===== src/rtl/piano_key_scanner_if.sv =====
// Key/note bundle between the push-button front end and the tone generator.
// The scanner is the slave: it takes the raw keys and drives note, hush and note_strobe.
interface piano_key_scanner_if;
    logic [15:0] keys;
    logic [3:0]  note;
    logic        hush;
    logic        note_strobe;

    modport master (
        output keys,
        input  note,
        input  hush,
        input  note_strobe
    );

    modport slave (
        input  keys,
        output note,
        output hush,
        output note_strobe
    );
endinterface


===== src/rtl/piano_key_scanner.sv =====
// Synchronises and debounces 16 push-buttons, then priority-encodes them (lowest key wins)
// into the tone generator's note code and hush control.
module piano_key_scanner #(
    parameter int unsigned DEBOUNCE_CYCLES = 500000,
    parameter int unsigned CNT_W           = 19
) (
    input  logic              clk,
    input  logic              reset,
    piano_key_scanner_if.slave bus
);

    typedef enum logic [1:0] {StIdle, StArm, StPlay, StRelease} state_e;

    localparam logic [CNT_W-1:0] CntLast = CNT_W'(DEBOUNCE_CYCLES - 1);

    state_e           state_q, state_d;
    logic [15:0]      sync1_q, ks_q;
    logic             cand_any_q, cand_any_d;
    logic [3:0]       cand_idx_q, cand_idx_d;
    logic [CNT_W-1:0] cnt_q, cnt_d;
    logic [3:0]       note_q, note_d;
    logic             hush_q, hush_d;
    logic             strobe_q, strobe_d;

    logic             samp_any;
    logic [3:0]       samp_idx;
    logic             samp_eq_cand;
    logic             samp_eq_note;
    logic             window_done;

    // Descending scan so the lowest pressed index is the last one written.
    always_comb begin
        samp_any = |ks_q;
        samp_idx = 4'd0;
        for (int i = 15; i >= 0; i--) begin
            if (ks_q[i]) samp_idx = 4'(i);
        end
    end

    always_comb begin
        samp_eq_cand = (samp_any == cand_any_q) && (samp_idx == cand_idx_q);
        samp_eq_note = samp_any && (samp_idx == note_q);
        window_done  = (cnt_q == CntLast);
    end

    always_comb begin
        state_d    = state_q;
        cand_any_d = cand_any_q;
        cand_idx_d = cand_idx_q;
        cnt_d      = cnt_q;
        note_d     = note_q;
        hush_d     = hush_q;
        strobe_d   = 1'b0;

        unique case (state_q)
            StIdle: begin
                if (samp_any) begin
                    cand_any_d = samp_any;
                    cand_idx_d = samp_idx;
                    cnt_d      = '0;
                    state_d    = StArm;
                end
            end
            StArm: begin
                if (!samp_eq_cand) begin
                    cand_any_d = samp_any;
                    cand_idx_d = samp_idx;
                    cnt_d      = '0;
                end else if (window_done) begin
                    if (cand_any_q) begin
                        note_d   = cand_idx_q;
                        hush_d   = 1'b0;
                        strobe_d = 1'b1;
                        state_d  = StPlay;
                    end else begin
                        // Press bounced away entirely: nothing was ever committed.
                        state_d = StIdle;
                    end
                end else begin
                    cnt_d = cnt_q + 1'b1;
                end
            end
            StPlay: begin
                if (!samp_eq_note) begin
                    cand_any_d = samp_any;
                    cand_idx_d = samp_idx;
                    cnt_d      = '0;
                    state_d    = StRelease;
                end
            end
            StRelease: begin
                if (samp_eq_note) begin
                    cnt_d   = '0;
                    state_d = StPlay;
                end else if (!samp_eq_cand) begin
                    cand_any_d = samp_any;
                    cand_idx_d = samp_idx;
                    cnt_d      = '0;
                end else if (window_done) begin
                    if (cand_any_q) begin
                        note_d   = cand_idx_q;
                        strobe_d = (cand_idx_q != note_q);
                        state_d  = StPlay;
                    end else begin
                        hush_d   = 1'b1;
                        strobe_d = 1'b1;
                        state_d  = StIdle;
                    end
                end else begin
                    cnt_d = cnt_q + 1'b1;
                end
            end
            default: state_d = StIdle;
        endcase
    end

    always_ff @(posedge clk or posedge reset) begin
        if (reset) begin
            sync1_q    <= '0;
            ks_q       <= '0;
            state_q    <= StIdle;
            cand_any_q <= 1'b0;
            cand_idx_q <= 4'd0;
            cnt_q      <= '0;
            note_q     <= 4'd0;
            hush_q     <= 1'b1;
            strobe_q   <= 1'b0;
        end else begin
            sync1_q    <= bus.keys;
            ks_q       <= sync1_q;
            state_q    <= state_d;
            cand_any_q <= cand_any_d;
            cand_idx_q <= cand_idx_d;
            cnt_q      <= cnt_d;
            note_q     <= note_d;
            hush_q     <= hush_d;
            strobe_q   <= strobe_d;
        end
    end

    assign bus.note        = note_q;
    assign bus.hush        = hush_q;
    assign bus.note_strobe = strobe_q;

endmodule


===== src/flat_wrapper.sv =====
// flat-port wrapper written by rule: the top's interface ports become plain ports
module piano_key_scanner_flat 
#(
    parameter int unsigned DEBOUNCE_CYCLES = 500000,
    parameter int unsigned CNT_W           = 19
)
  (clk, reset, bus_keys, bus_note, bus_hush, bus_note_strobe);
  piano_key_scanner_if bus_i ();
  input  logic clk;
  input  logic reset;
  input wire logic [$bits(bus_i.keys)-1:0] bus_keys;
  output wire logic [$bits(bus_i.note)-1:0] bus_note;
  output wire logic [$bits(bus_i.hush)-1:0] bus_hush;
  output wire logic [$bits(bus_i.note_strobe)-1:0] bus_note_strobe;
  assign bus_i.keys = bus_keys;
  assign bus_note = bus_i.note;
  assign bus_hush = bus_i.hush;
  assign bus_note_strobe = bus_i.note_strobe;
  piano_key_scanner #(.DEBOUNCE_CYCLES(DEBOUNCE_CYCLES), .CNT_W(CNT_W)) u_core (.clk(clk), .reset(reset), .bus(bus_i));
endmodule

===== config.mk =====
export PLATFORM = ihp-sg13g2
export DESIGN_NAME = piano_key_scanner_flat
export DESIGN_NICKNAME = d
export VERILOG_FILES = /design/src/rtl/piano_key_scanner_if.sv /design/src/rtl/piano_key_scanner.sv /design/src/flat_wrapper.sv
export SDC_FILE = /design/constraint.sdc
export NUM_CORES = 1
export LEC_CHECK = 0
export BUFFER_PORTS_ARGS = -buffer_cell sg13g2_buf_4
export CAP_MARGIN = 0
export CORE_MARGIN = 30
export CORE_UTILIZATION = 50
export CTS_CLUSTER_DIAMETER = 80
export DETAILED_ROUTE_END_ITERATION = 10
export GPL_ROUTABILITY_DRIVEN = 0
export PLACE_DENSITY = 0.71
export SKIP_CTS_REPAIR_TIMING = 1
export SYNTH_ARGS = -nofsm -noshare
export SYNTH_HDL_FRONTEND = slang
export SYNTH_SLANG_ARGS = --single-unit
export TNS_END_PERCENT = 1

===== constraint.sdc =====
create_clock -name clk -period 2.55 [get_ports clk]
set_input_delay 0.765 -clock clk [delete_from_list [all_inputs] [get_ports clk]]
set_output_delay 0.765 -clock clk [all_outputs]
set_load 0.01 [all_outputs]

== After elaboration in Yosys (flattened, before gate mapping) ==
Cells that the tools add are included.
Widths: inputs -> output; s select.

* Bits in registers: 64
* Input bits: 18
* Output and inout port bits: 6
* Logic and storage cells: 96

* $add $sub $neg: 1
* Equality and inequality tests: 17
* Mux-type cells: 60
* Reduce and logical (&&, ||, !) cells: 9

{| class="wikitable"
|+ Operators with widths
! operator !! number
|-
| $mux 4 || 24
|-
| $mux 19 || 5
|-
| $pmux 19 s4 || 1
|-
| $add 19x1->19 const B || 1
|-
| $eq 19x19->1 const B || 1
|-
| $mux 1 || 18
|-
| $pmux 4 s4 || 1
|-
| $reduce_or 16->1 || 1
|-
| $mux 2 || 6
|-
| $ne 2x1->1 const B || 6
|-
| $eq 4x4->1 || 2
|-
| $pmux 2 s4 || 1
|-
| $pmux 4 s2 || 1
|-
| $reduce_and 8->1 || 1
|-
| $ne 2x2->1 const B || 3
|-
| $eq 2x2->1 const B || 2
|-
| $ne 4x4->1 || 1
|-
| $pmux 1 s2 || 2
|-
| $pmux 1 s4 || 1
|-
| $reduce_and 2->1 || 2
|-
| $reduce_and 3->1 || 1
|-
| $eq 2x1->1 const B || 1
|-
| $logic_and 1x1->1 || 2
|-
| $logic_not 2->1 || 1
|-
| 2 further kinds || 2
|}

== Longest topological paths before layout ==
Gate-level depths: netlist of run 1.

* Depth after elaboration: 21
* Mapped depth: 11
* Depth with buffers taken out: 8

== Least setup slack after synthesis of run 1 ==
OpenSTA, ideal clock, no wires.

* Path type: reg2reg
* Start: reg u_core.ks_q[7]
* End: reg u_core.note_q[3], in the netlist u_core.bus.note[3]
* Setup time: 122 ps
* Data arrival time: 1594 ps
* Slack: 834 ps
* Stages on the path, launching flop included: 10
* Clock period less this slack: 1716 ps
* Path through: dfrbpq_1 -> nor4_2 -> o21ai_1 -> a21o_1 -> a221oi_1 -> nand4_1 -> or2_1 -> buf_2 -> nor3_2 -> mux2_1

* Longest elaborated chain between the ends: 13

{| class="wikitable"
|+ RTL lines
! what !! RTL line !! source
|-
| start, declared || piano_key_scanner.sv:17 || <nowiki>logic [15:0] sync1_q, ks_q;</nowiki>
|-
| start signal, assigned || piano_key_scanner.sv:130 || <nowiki>ks_q <= sync1_q;</nowiki>
|-
| $mux 4 (8 in a row) || piano_key_scanner.sv:36 || <nowiki>if (ks_q[i]) samp_idx = 4'(i);</nowiki>
|-
| $eq 4x4->1 || piano_key_scanner.sv:41 || <nowiki>samp_eq_cand = (samp_any == cand_any_q) && (samp_idx == cand_idx_q);</nowiki>
|-
| $logic_and 1x1->1 || piano_key_scanner.sv:41 ||
|-
| $mux 4 (2 in a row) || - ||
|-
| $pmux 4 s2 || - ||
|-
| end signal, assigned || piano_key_scanner.sv:135 || <nowiki>note_q <= note_d;</nowiki>
|-
| end, declared || piano_key_scanner.sv:21 || <nowiki>logic [3:0] note_q, note_d;</nowiki>
|}

Several ways; a longest one is shown, not always the timed one. The select of a mux whose other input is x is not followed.
A chain may end at the register's enable or synchronous reset.

== Worst setup path in the final report of run 1 ==
* Start: reg u_core.ks_q[7]
* End: reg u_core.cnt_q[16]

* Longest elaborated chain between the ends: 13

{| class="wikitable"
|+ RTL lines
! what !! RTL line !! source
|-
| $mux 4 (8 in a row) || piano_key_scanner.sv:36 ||
|-
| $eq 4x4->1 || piano_key_scanner.sv:41 ||
|-
| $logic_and 1x1->1 || piano_key_scanner.sv:41 ||
|-
| $mux 19 || piano_key_scanner.sv:65 || <nowiki>if (!samp_eq_cand) begin</nowiki>
|-
| $mux 19 || piano_key_scanner.sv:92 || <nowiki>if (samp_eq_note) begin</nowiki>
|-
| $pmux 19 s4 || piano_key_scanner.sv:55 || <nowiki>unique case (state_q)</nowiki>
|-
| end signal, assigned || piano_key_scanner.sv:134 || <nowiki>cnt_q <= cnt_d;</nowiki>
|-
| end, declared || piano_key_scanner.sv:20 || <nowiki>logic [CNT_W-1:0] cnt_q, cnt_d;</nowiki>
|}

Several ways; a longest one is shown, not always the timed one.

==> impl_metrics.ini, run 1 <==
[synth]
syn_area_per_cell_um2 = 18.76
synth_comb_area_leader = simple AND/OR/NAND/NOR gates
synth_area_mm2 = 0.005329
synth_top_area_cell = dfrbpq_1
ys_warn_count = 1
synth-seq-cells = 64
ys.flop_type = dfrbpq_1
synth_xor_xnor_area_share_pct = 0.5448
synth_cells = 284
synthesis.nets = 302
yosysSeqAreaShare_pct = 58.84
synth_top_area_share_pct = 58.84
synth_compound_area_share_pct = 11.78
synth-simple-area-share_pct = 22.13
synth_mux_area_share_pct = 3.745
synth_area_leaders = dfrbpq_1, a21o_1, o21ai_1
synth_cell_types = 29

[layout]
num_antenna_cells = 0
final_nets = 355
layout.cells.non_filler = 335
drive_gt1_share_pct = 14.03
area_growth_pct = 14.85

[die]
tap-cell-count = 0
die_x_um = 163.2
die_h_um = 163.2
die-area_mm2 = 0.02665
ioPinCount = 24
start_util_pct = 50.83
rows = 27
core_mm2 = 0.01048

[route]
vias_per_cell = 6.457
vias = 2163
first_iter_violations = 126
antenna_left = 0
wl_metal4_um = 50
drc = 0
first_pass_iters = 4
drt_wl_total_um = 8087
metal2_length_um = 4445
metal3_length_um = 3591
wl_per_cell_um = 24.14

[global_routing]
grt_pass1_wl_um = 12850
grt_pass1_vias = 2145
antenna_found_initial = 0
gr-total-overflow = 0
grt_max_degree = 17
grt_usage_pct = 4.327

[worst_setup_path]
arrival_ns = 2.30
crit_end = u_core.cnt_q[16]$_DFFE_PP0P_
cp-end-kind = flip-flop
worstPathMaxFanout = 7
rrSetupSlack_ns = 0.46
worstSetupStartpoint = u_core.ks_q[7]$_DFF_PP0_
path_class = reg -> reg
reg2reg_to = u_core.cnt_q[16]$_DFFE_PP0P_
slowest_stage = nor4_2
crit_top_cell = a21o_1
critPathLaunchType = flip-flop
critPathRequiredTime_ns = 2.76
slowest_delay_ns = 0.25
r2r-start = u_core.ks_q[7]$_DFF_PP0_
path_cells = nor4_2 -> o21ai_1 -> a21o_1 -> a221oi_1 -> nand4_1 -> or2_1 -> buf_2 -> buf_1 -> nor4_1 -> a21o_1
reg2reg_depth = 10

[clock_tree]
clkTransAtPathRegs_ns = 0.03
cts_tree = built
numCtsBuffers = 17
clockBufferDepth = 2
clk_latency_ns = 0.33
numClockSinks = 64
cts_max_level = 4
cts_root_buf = buf_4

[power_and_ir_drop]
powerDensity_mw_per_mm2 = 367.9
p_seq_share_pct = 62.2
pwr-share-clk_pct = 32.7
irDropWorstVdd_v = 0.002284
switchingPower_uw = 349.1
power_leakage_nw = 305.7
combPwrFrac_pct = 5.1
swShare_pct = 15.51
internal-power_mw = 1.902

[sta]
period_share_pct = 81.79
drv_slew = 0
fin_crit_ns = 2.086
setup_tns_ns = 0
finalSetupViolCount = 0
fmax_mhz = 479.5
drv_fanout = 1
finClkSkew_ns = 0.006294
finalHoldViolations = 0
relSlewSlack_pct = 83.21
rsz0062_at_grt = no
worst_pin_slew_ns = 0.4209

[placed_design]
place_inst = 318
io_buffers = 23
place_hpwl_um = 5970

[run_status]
violations = fanout limit
status = finished, violations left

[run]
max-cap-violations = 0

[hold_path]
hp-class = reg -> reg
[worst max-delay path, delay by kind of cell, from the launching register on]
family,cells,cell delay (ns)
and+or+nand+nor,4,0.89
buffers and inverters,2,0.27
DFF,1,0.21
AOI/OAI and AO/OA,4,0.59
[cells in the mapped netlist (4+ instances only)]
library cell,instances
nand2_1,24
nor4_2,4
nor2_1,24
nor2b_1,4
mux2_1,11
nand4_1,6
nor3_1,11
nor4_1,9
a21oi_1,8
and2_1,8
nand2b_1,8
o21ai_1,26
or2_1,6
a21o_1,20
inv_1,18
nand3_1,7
dfrbpq_1,64
[layout by cell type (no fill, tap or decap)]
cell type  netlist  layout
dfrbpq_1        64      64
o21ai_1         26      26
nor2_1          24      24
nand2_1         24      24
buf_4            2      24
a21o_1          20      20
inv_1           18      18
buf_8            0      16
buf_1            3      16
nor3_1          11      11
mux2_1          11      11
nor4_1           9       9
nand2b_1         8       8
and2_1           8       8
a21oi_1          8       8
nand3_1          7       7
or2_1            6       6
nand4_1          6       6
nor2b_1          4       4
nor4_2           4       4
a221oi_1         3       3
or3_1            3       3
and4_1           3       3
or4_1            2       2
a22oi_1          2       2
xor2_1           2       2
nand3b_1         2       2
nor3_2           2       2
and3_1           1       1
buf_2            1       1
[worst min-delay path by stage]
stage | cells past startpoint | endpoint | startpoint
floorplan | 0 | u_core.ks_q[0]$_DFF_PP0_ | u_core.sync1_q[0]$_DFF_PP0_
global placement | 0 | u_core.ks_q[12]$_DFF_PP0_ | u_core.sync1_q[12]$_DFF_PP0_
detailed placement | 0 | u_core.ks_q[12]$_DFF_PP0_ | u_core.sync1_q[12]$_DFF_PP0_
CTS | 0 | u_core.ks_q[12]$_DFF_PP0_ | u_core.sync1_q[12]$_DFF_PP0_
global route | 0 | u_core.ks_q[12]$_DFF_PP0_ | u_core.sync1_q[12]$_DFF_PP0_
finish | 0 | u_core.ks_q[7]$_DFF_PP0_ | u_core.sync1_q[7]$_DFF_PP0_
[layout make-up]
class / count / area, um2
inverter: 18 / 97.98
fill: 557 / 4364
clock buffer: 17 / 391.9
sequential: 64 / 3135
timing repair buffer: 40 / 459.0
multi-input combinational: 196 / 2036
[logic make-up after synthesis]
| logic type | count (synthesis) |
|---|---|
| compound gates | 59 |
| xor+xnor | 2 |
| buf+inv | 24 |
| flops | 64 |
| mux | 11 |
| simple gates | 124 |
[metrics by stage]
stage,util [%],hold slack (ns),instance area (um2),total power [mW],setup slack [ns]
2_1_floorplan,-,0.1836,5329,1.492,0.4562
3_5_place_dp,54.64,0.1842,5728,1.526,0.4964
5_1_grt,58.38,0.1929,6120,2.318,0.2952
4_1_cts,58.38,0.1923,6120,2.266,0.4856
6_report,58.38,0.1899,6120,2.252,0.4643
3_3_place_gp,54.64,0.1841,5728,1.523,0.5815
[power by group through the flow]
stage | sequential, mW | clock, mW | combinational, mW
final | 1.40 | 0.737 | 0.115
after global routing | 1.40 | 0.790 | 0.126
after CTS | 1.40 | 0.751 | 0.115
after detailed placement | 1.41 | 0 | 0.115
after global placement | 1.41 | 0 | 0.112
after floorplan | 1.41 | 0 | 0.0844
[state kept, by name, summed over array words and instances (netlist names)]
register	flops
u_core.bus.hush	1
u_core.bus.note	4
u_core.bus.note_strobe	1
u_core.cand_any_q	1
u_core.cand_idx_q	4
u_core.cnt_q	19
u_core.ks_q	16
u_core.state_q	2
u_core.sync1_q	16
[layer usage]
layer	vias up	GRT usage, %	part of all wire [%]
Metal1	1157	-	-
Metal2	995	10.98	55
Metal3	11	6.793	44
Metal4	0	0	0.62
Metal5	-	0	0
(Power assumes the default switching activity.)
==> run 2: changes to the inputs <==
Clock period 2.55 ns to 2 ns, I/O delays scaled along.
==> run 2 against run 1 <==
The flow still finishes with violations (fanout limit). Register-to-register slack got worse by 0.33 ns. Non-clock buffer count is 11 higher. Fmax is 12% higher. Clock skew down 0.0028 ns. Flip-flop and latch count did not move. Via count up 0.18%. Sequential share of layout area is 0.81 points lower. Setup slack got worse by 0.33 ns. Largest cell class unchanged.
==> impl_metrics.ini, run 2 (synthesis gave the netlist of run 1 again) <==
[run_status]
status = finished, violations left
violations = fanout limit

[power_and_ir_drop]
totalPowerFinal_mw = 2.877
powerDensity_mw_per_mm2 = 462.6
power_leakage_nw = 307.9
irDropWorstVdd_v = 0.005490

[route]
drt_wl_total_um = 7841
vias = 2167
drc = 0
wl_per_cell_um = 22.66
first_iter_violations = 101
first_pass_iters = 4
vias_per_cell = 6.263
antenna_left = 0

[sta]
setup_tns_ns = 0
period_share_pct = 93.15
relSlewSlack_pct = 84.94
finClkSkew_ns = 0.003479
finalHoldViolations = 0
drv_slew = 0
fmax_mhz = 536.8
drv_fanout = 1
fin_crit_ns = 1.863
finalSetupViolCount = 0
hold_ws_ns = 0.1922
worst_pin_slew_ns = 0.3777

[layout]
num_antenna_cells = 0
drive_gt1_share_pct = 14.16
mostFrequentLayoutCells = dfrbpq_1, o21ai_1, buf_1
regMostFlops = u_core.cnt_q
largest_register_ffs = 19
final_common_cell = dfrbpq_1
top_regs = u_core.cnt_q x19, u_core.ks_q x16, u_core.sync1_q x16
area_growth_pct = 16.68
final_nets = 366

[worst_setup_path]
slowest_delay_ns = 0.23
cp_num_buf_inv = 1
reg2reg_depth = 9
path_class = reg -> reg
rrSetupSlack_ns = 0.14
arrival_ns = 2.07
cp_top_family = simple AND/OR/NAND/NOR gates
cp-end-kind = flip-flop
path_cells = or4_1 -> o21ai_1 -> nand3_1 -> a221oi_1 -> nand4_1 -> or2_1 -> buf_1 -> nor3_2 -> mux2_1
critPathRequiredTime_ns = 2.21
slowest_stage = or4_1
critPathLaunchType = flip-flop
worstPathMaxFanout = 5
reg2reg_to = u_core.bus.note[2]$_DFFE_PP0P_
r2r-start = u_core.ks_q[9]$_DFF_PP0_

[clock_tree]
numCtsBuffers = 17
clk_latency_ns = 0.33
clockBufferDepth = 2
cts_root_buf = buf_4
cts_max_level = 4
numClockSinks = 64
clkTransAtPathRegs_ns = 0.03
cts_tree = built

[global_routing]
grt_max_degree = 17
antenna_found_initial = 0
grt_pass1_vias = 2151
grt_pass1_wl_um = 12770
grt_usage_pct = 4.252
gr-total-overflow = 0

[placed_design]
place_hpwl_um = 5969
io_buffers = 23

[run]
max-cap-violations = 0

[die]
rows = 27
die_x_um = 163.2
die-area_mm2 = 0.02665
ioPinCount = 24
tap-cell-count = 0
core_mm2 = 0.01048
die_h_um = 163.2
start_util_pct = 50.83

[hold_path]
worst_hold_startpoint = u_core.sync1_q[6]$_DFF_PP0_
hold_depth = 0
hold_path_end = u_core.ks_q[6]$_DFF_PP0_
hp-class = reg -> reg
-- run 2: cell count changes in the layout (fill, tap and decap cells not counted), sizes merged --
| cell | delta |
|---|---|
| buf | +11 |
-- run 2: area by class of cell --
cell class,count,area [um2]
clock buffer,17,391.9
fill,533,4266
inverter,18,97.98
multi-input combinational,196,2036
sequential,64,3135
timing repair buffer,51,557.0
-- run 2: how the worst max path moves through the flow --
| stage | endpoint | from | cells past startpoint |
|---|---|---|---|
| final | u_core.bus.note[2]$_DFFE_PP0P_ | u_core.ks_q[9]$_DFF_PP0_ | 9 |
| after global routing | u_core.cnt_q[12]$_DFFE_PP0P_ | u_core.ks_q[9]$_DFF_PP0_ | 10 |
| after CTS | u_core.cnt_q[16]$_DFFE_PP0P_ | u_core.ks_q[0]$_DFF_PP0_ | 10 |
| after detailed placement | u_core.cnt_q[16]$_DFFE_PP0P_ | u_core.ks_q[0]$_DFF_PP0_ | 10 |
| after global placement | u_core.cnt_q[15]$_DFFE_PP0P_ | u_core.ks_q[5]$_DFF_PP0_ | 9 |
| after floorplan | u_core.bus.hush$_DFFE_PP1P_ | reset | 1 |
-- run 2: metrics by stage --
| step | worst slack [ns] | area [um2] | utilization [%] | std cells |
|---|---|---|---|---|
| after global routing | -0.02097 | 6218 | 59.31 | 346 |
| after detailed placement | 0.1357 | 5790 | 55.23 | 324 |
| final | 0.1370 | 6218 | 59.31 | 346 |
| after global placement | 0.1960 | 5790 | 55.23 | 324 |
| after CTS | 0.1341 | 6182 | 58.97 | 341 |
| after floorplan | 0.07122 | 5329 | - | 284 |
-- run 2: routing by layer --
metal	vias up	global-route usage, %	routed length (um)
Metal1	1178	-	-
Metal2	947	10.88	4214
Metal3	42	6.608	3410
Metal4	0	0	216
Metal5	-	0	0
-- run 2: report_power, final --
| group | internal, mW | switching [mW] | total [mW] |
|---|---|---|---|
| clock network | 0.601 | 0.330 | 0.931 |
| logic | 0.0793 | 0.0817 | 0.161 |
| registers | 1.76 | 0.0274 | 1.78 |
| total | 2.44 | 0.439 | 2.88 |
-- run 2: worst reg2reg max path, stage delays in order, from the launching register on --
cell      delay (ns)
dfrbpq_1        0.21
or4_1           0.23
o21ai_1         0.19
nand3_1         0.13
a221oi_1        0.18
nand4_1         0.16
or2_1           0.17
buf_1           0.09
nor3_2          0.19
mux2_1          0.20
==> run 3: changes to the inputs <==
Settings changed: ABC_AREA set to 1.
==> run 3 against run 2 <==
The flow finishes with violations (fanout limit, setup timing). Critical path type unchanged. Cell count increased by 21%. Area after synthesis about the same. Clock skew hardly changed. Setup slack got worse by 0.14 ns. Power up 6.9%. Clock power barely moved. Clock-buffer cell count unchanged. Routed wire length is 4.7% higher. Largest cell class unchanged.
==> impl_metrics.ini, run 3 <==
[run_status]
status = finished, violations left
violations = fanout limit, setup timing

[die]
die_x_um = 163.3
start_util_pct = 50.85
rows = 27
die_h_um = 163.3
tap-cell-count = 0
die-area_mm2 = 0.02665
ioPinCount = 24
core_mm2 = 0.01048

[sta]
drv_fanout = 1
drv_slew = 0
fmax_mhz = 498.8
finClkSkew_ns = 0.003288
finalSetupViolCount = 1
hold_ws_ns = 0.1928
fin_crit_ns = 2.005
relSlewSlack_pct = 88.39
rsz0062_at_grt = yes
finalHoldViolations = 0
worst_slack_ns = -0.004616
period_share_pct = 100.2
setup_tns_ns = -0.004616
worst_pin_slew_ns = 0.2911

[placed_design]
place_hpwl_um = 5776
io_buffers = 23

[clock_tree]
cts_max_level = 4
clkTransAtPathRegs_ns = 0.03
numClockSinks = 64
cts_root_buf = buf_4
clockBufferDepth = 2
numCtsBuffers = 17
clk_latency_ns = 0.33
cts_tree = built

[worst_setup_path]
path_class = reg -> reg
rrSetupSlack_ns = -0.005
r2r-start = u_core.cnt_q[1]$_DFFE_PP0P_
reg2reg_to = u_core.cnt_q[4]$_DFFE_PP0P_
reg2reg_depth = 25
cp-end-kind = flip-flop
worstPathMaxFanout = 3
arrival_ns = 2.20
critPathRequiredTime_ns = 2.20
critPathLaunchType = flip-flop

[hold_path]
hp-class = reg -> reg
worst_hold_startpoint = u_core.sync1_q[7]$_DFF_PP0_
hold_depth = 0
hold_path_end = u_core.ks_q[7]$_DFF_PP0_

[route]
drt_wl_total_um = 8210
vias_per_cell = 5.575
first_pass_iters = 4
wl_per_cell_um = 19.59
drc = 0
vias = 2336
antenna_left = 0
first_iter_violations = 115

[layout]
top_regs = u_core.cnt_q x19, u_core.ks_q x16, u_core.sync1_q x16
largest_register_ffs = 19
area_growth_pct = 23.21
num_antenna_cells = 0
mostFrequentLayoutCells = dfrbpq_1, buf_1, nand2_1
drive_gt1_share_pct = 19.57
regMostFlops = u_core.cnt_q
register_area_mm2 = 0.003139
final_common_cell = dfrbpq_1
nFillCells = 537
final_nets = 439
multi_input_area_mm2 = 0.001938

[power_and_ir_drop]
irDropWorstVdd_v = 0.004670
powerDensity_mw_per_mm2 = 468.1
power_leakage_nw = 285.9

[synth]
synth_cells = 319
ys.flop_type = dfrbpq_1
synthesis.nets = 337
synth_area_leaders = dfrbpq_1, nand2_1, o21ai_1
syn_area_per_cell_um2 = 16.71
synth_area_mm2 = 0.005331
yosysMostFrequentCell = dfrbpq_1
synth_top_area_cell = dfrbpq_1
ys_warn_count = 1
synth_common_cells = dfrbpq_1, nand2_1, inv_1
synth_cell_types = 22
synth-seq-cells = 64
yosysSeqAreaShare_pct = 58.82
synth_top_area_share_pct = 58.82

[global_routing]
grt_pass1_vias = 2288
grt_usage_pct = 4.360
gr-total-overflow = 0
antenna_found_initial = 0
grt_pass1_wl_um = 13040
grt_max_degree = 17

[run]
max-cap-violations = 0
run 3: worst max-delay path by stage:
stage                                startpoint                          end  slack (ns)  depth (start not counted)
finish              u_core.cnt_q[1]$_DFFE_PP0P_  u_core.cnt_q[4]$_DFFE_PP0P_      -0.005                         25
global route        u_core.cnt_q[1]$_DFFE_PP0P_  u_core.cnt_q[4]$_DFFE_PP0P_       -0.14                         25
CTS                    u_core.ks_q[0]$_DFF_PP0_  u_core.cnt_q[2]$_DFFE_PP0P_       -0.02                         13
detailed placement     u_core.ks_q[0]$_DFF_PP0_  u_core.cnt_q[2]$_DFFE_PP0P_      -0.007                         13
global placement       u_core.ks_q[0]$_DFF_PP0_  u_core.cnt_q[2]$_DFFE_PP0P_        0.05                         13
floorplan                                 reset  u_core.bus.hush$_DFFE_PP1P_        0.07                          1
run 3: cell type report:
class	count	area share [%]
multi-input combinational	202	29.50
inverter	51	4.282
clock buffer	17	5.967
timing repair buffer	85	12.46
sequential	64	47.79
run 3: kinds of logic (layout without fill, tap and decap cells):
| logic type | after synthesis | after routing | share of synthesized area [%] |
|---|---|---|---|
| AND/OR/NAND/NOR | 132 | 132 | 21.31 |
| AO/OA/AOI/OAI | 48 | 48 | 8.304 |
| flip-flops | 64 | 64 | 58.82 |
| XOR/XNOR | 22 | 22 | 5.991 |
| buffers and inverters | 53 | 153 | 5.582 |
run 3: critical path, cell delays in order (launching register included):
cell	delay (ns)
dfrbpq_2	0.20
nand2_2	0.06
nor2_2	0.08
inv_2	0.04
nor2_2	0.09
buf_1	0.09
buf_1	0.06
buf_1	0.07
buf_1	0.07
buf_1	0.06
buf_1	0.07
buf_1	0.06
buf_1	0.07
buf_1	0.06
buf_1	0.06
buf_1	0.07
buf_1	0.07
buf_1	0.07
buf_1	0.07
buf_1	0.07
buf_1	0.07
buf_1	0.06
nor2_1	0.03
o21ai_1	0.09
nand2_1	0.07
o21ai_1	0.05
run 3: power by group:
group	internal [mW]	total (mW)	switching, mW
clock	0.601	0.932	0.331
combinational	0.141	0.311	0.170
sequential	1.80	1.83	0.0317
run 3: through the flow:
step | utilization [%] | std cells | area, um2 | setup WS [ns] | power (mW)
2_1_floorplan | - | 319 | 5331 | 0.07122 | 2.004
3_3_place_gp | 55.19 | 358 | 5786 | 0.05217 | 2.073
3_5_place_dp | 55.19 | 358 | 5786 | -0.006615 | 2.080
4_1_cts | 58.93 | 375 | 6178 | -0.02439 | 3.016
5_1_grt | 62.65 | 419 | 6568 | -0.1439 | 3.187
6_report | 62.65 | 419 | 6568 | -0.004616 | 3.074
run 3: layer usage:
layer   wire length [um]  global-route usage (%)
Metal3              3501                   6.660
Metal5                 0                       0
Metal2              4564                   11.30
Metal4               144                       0
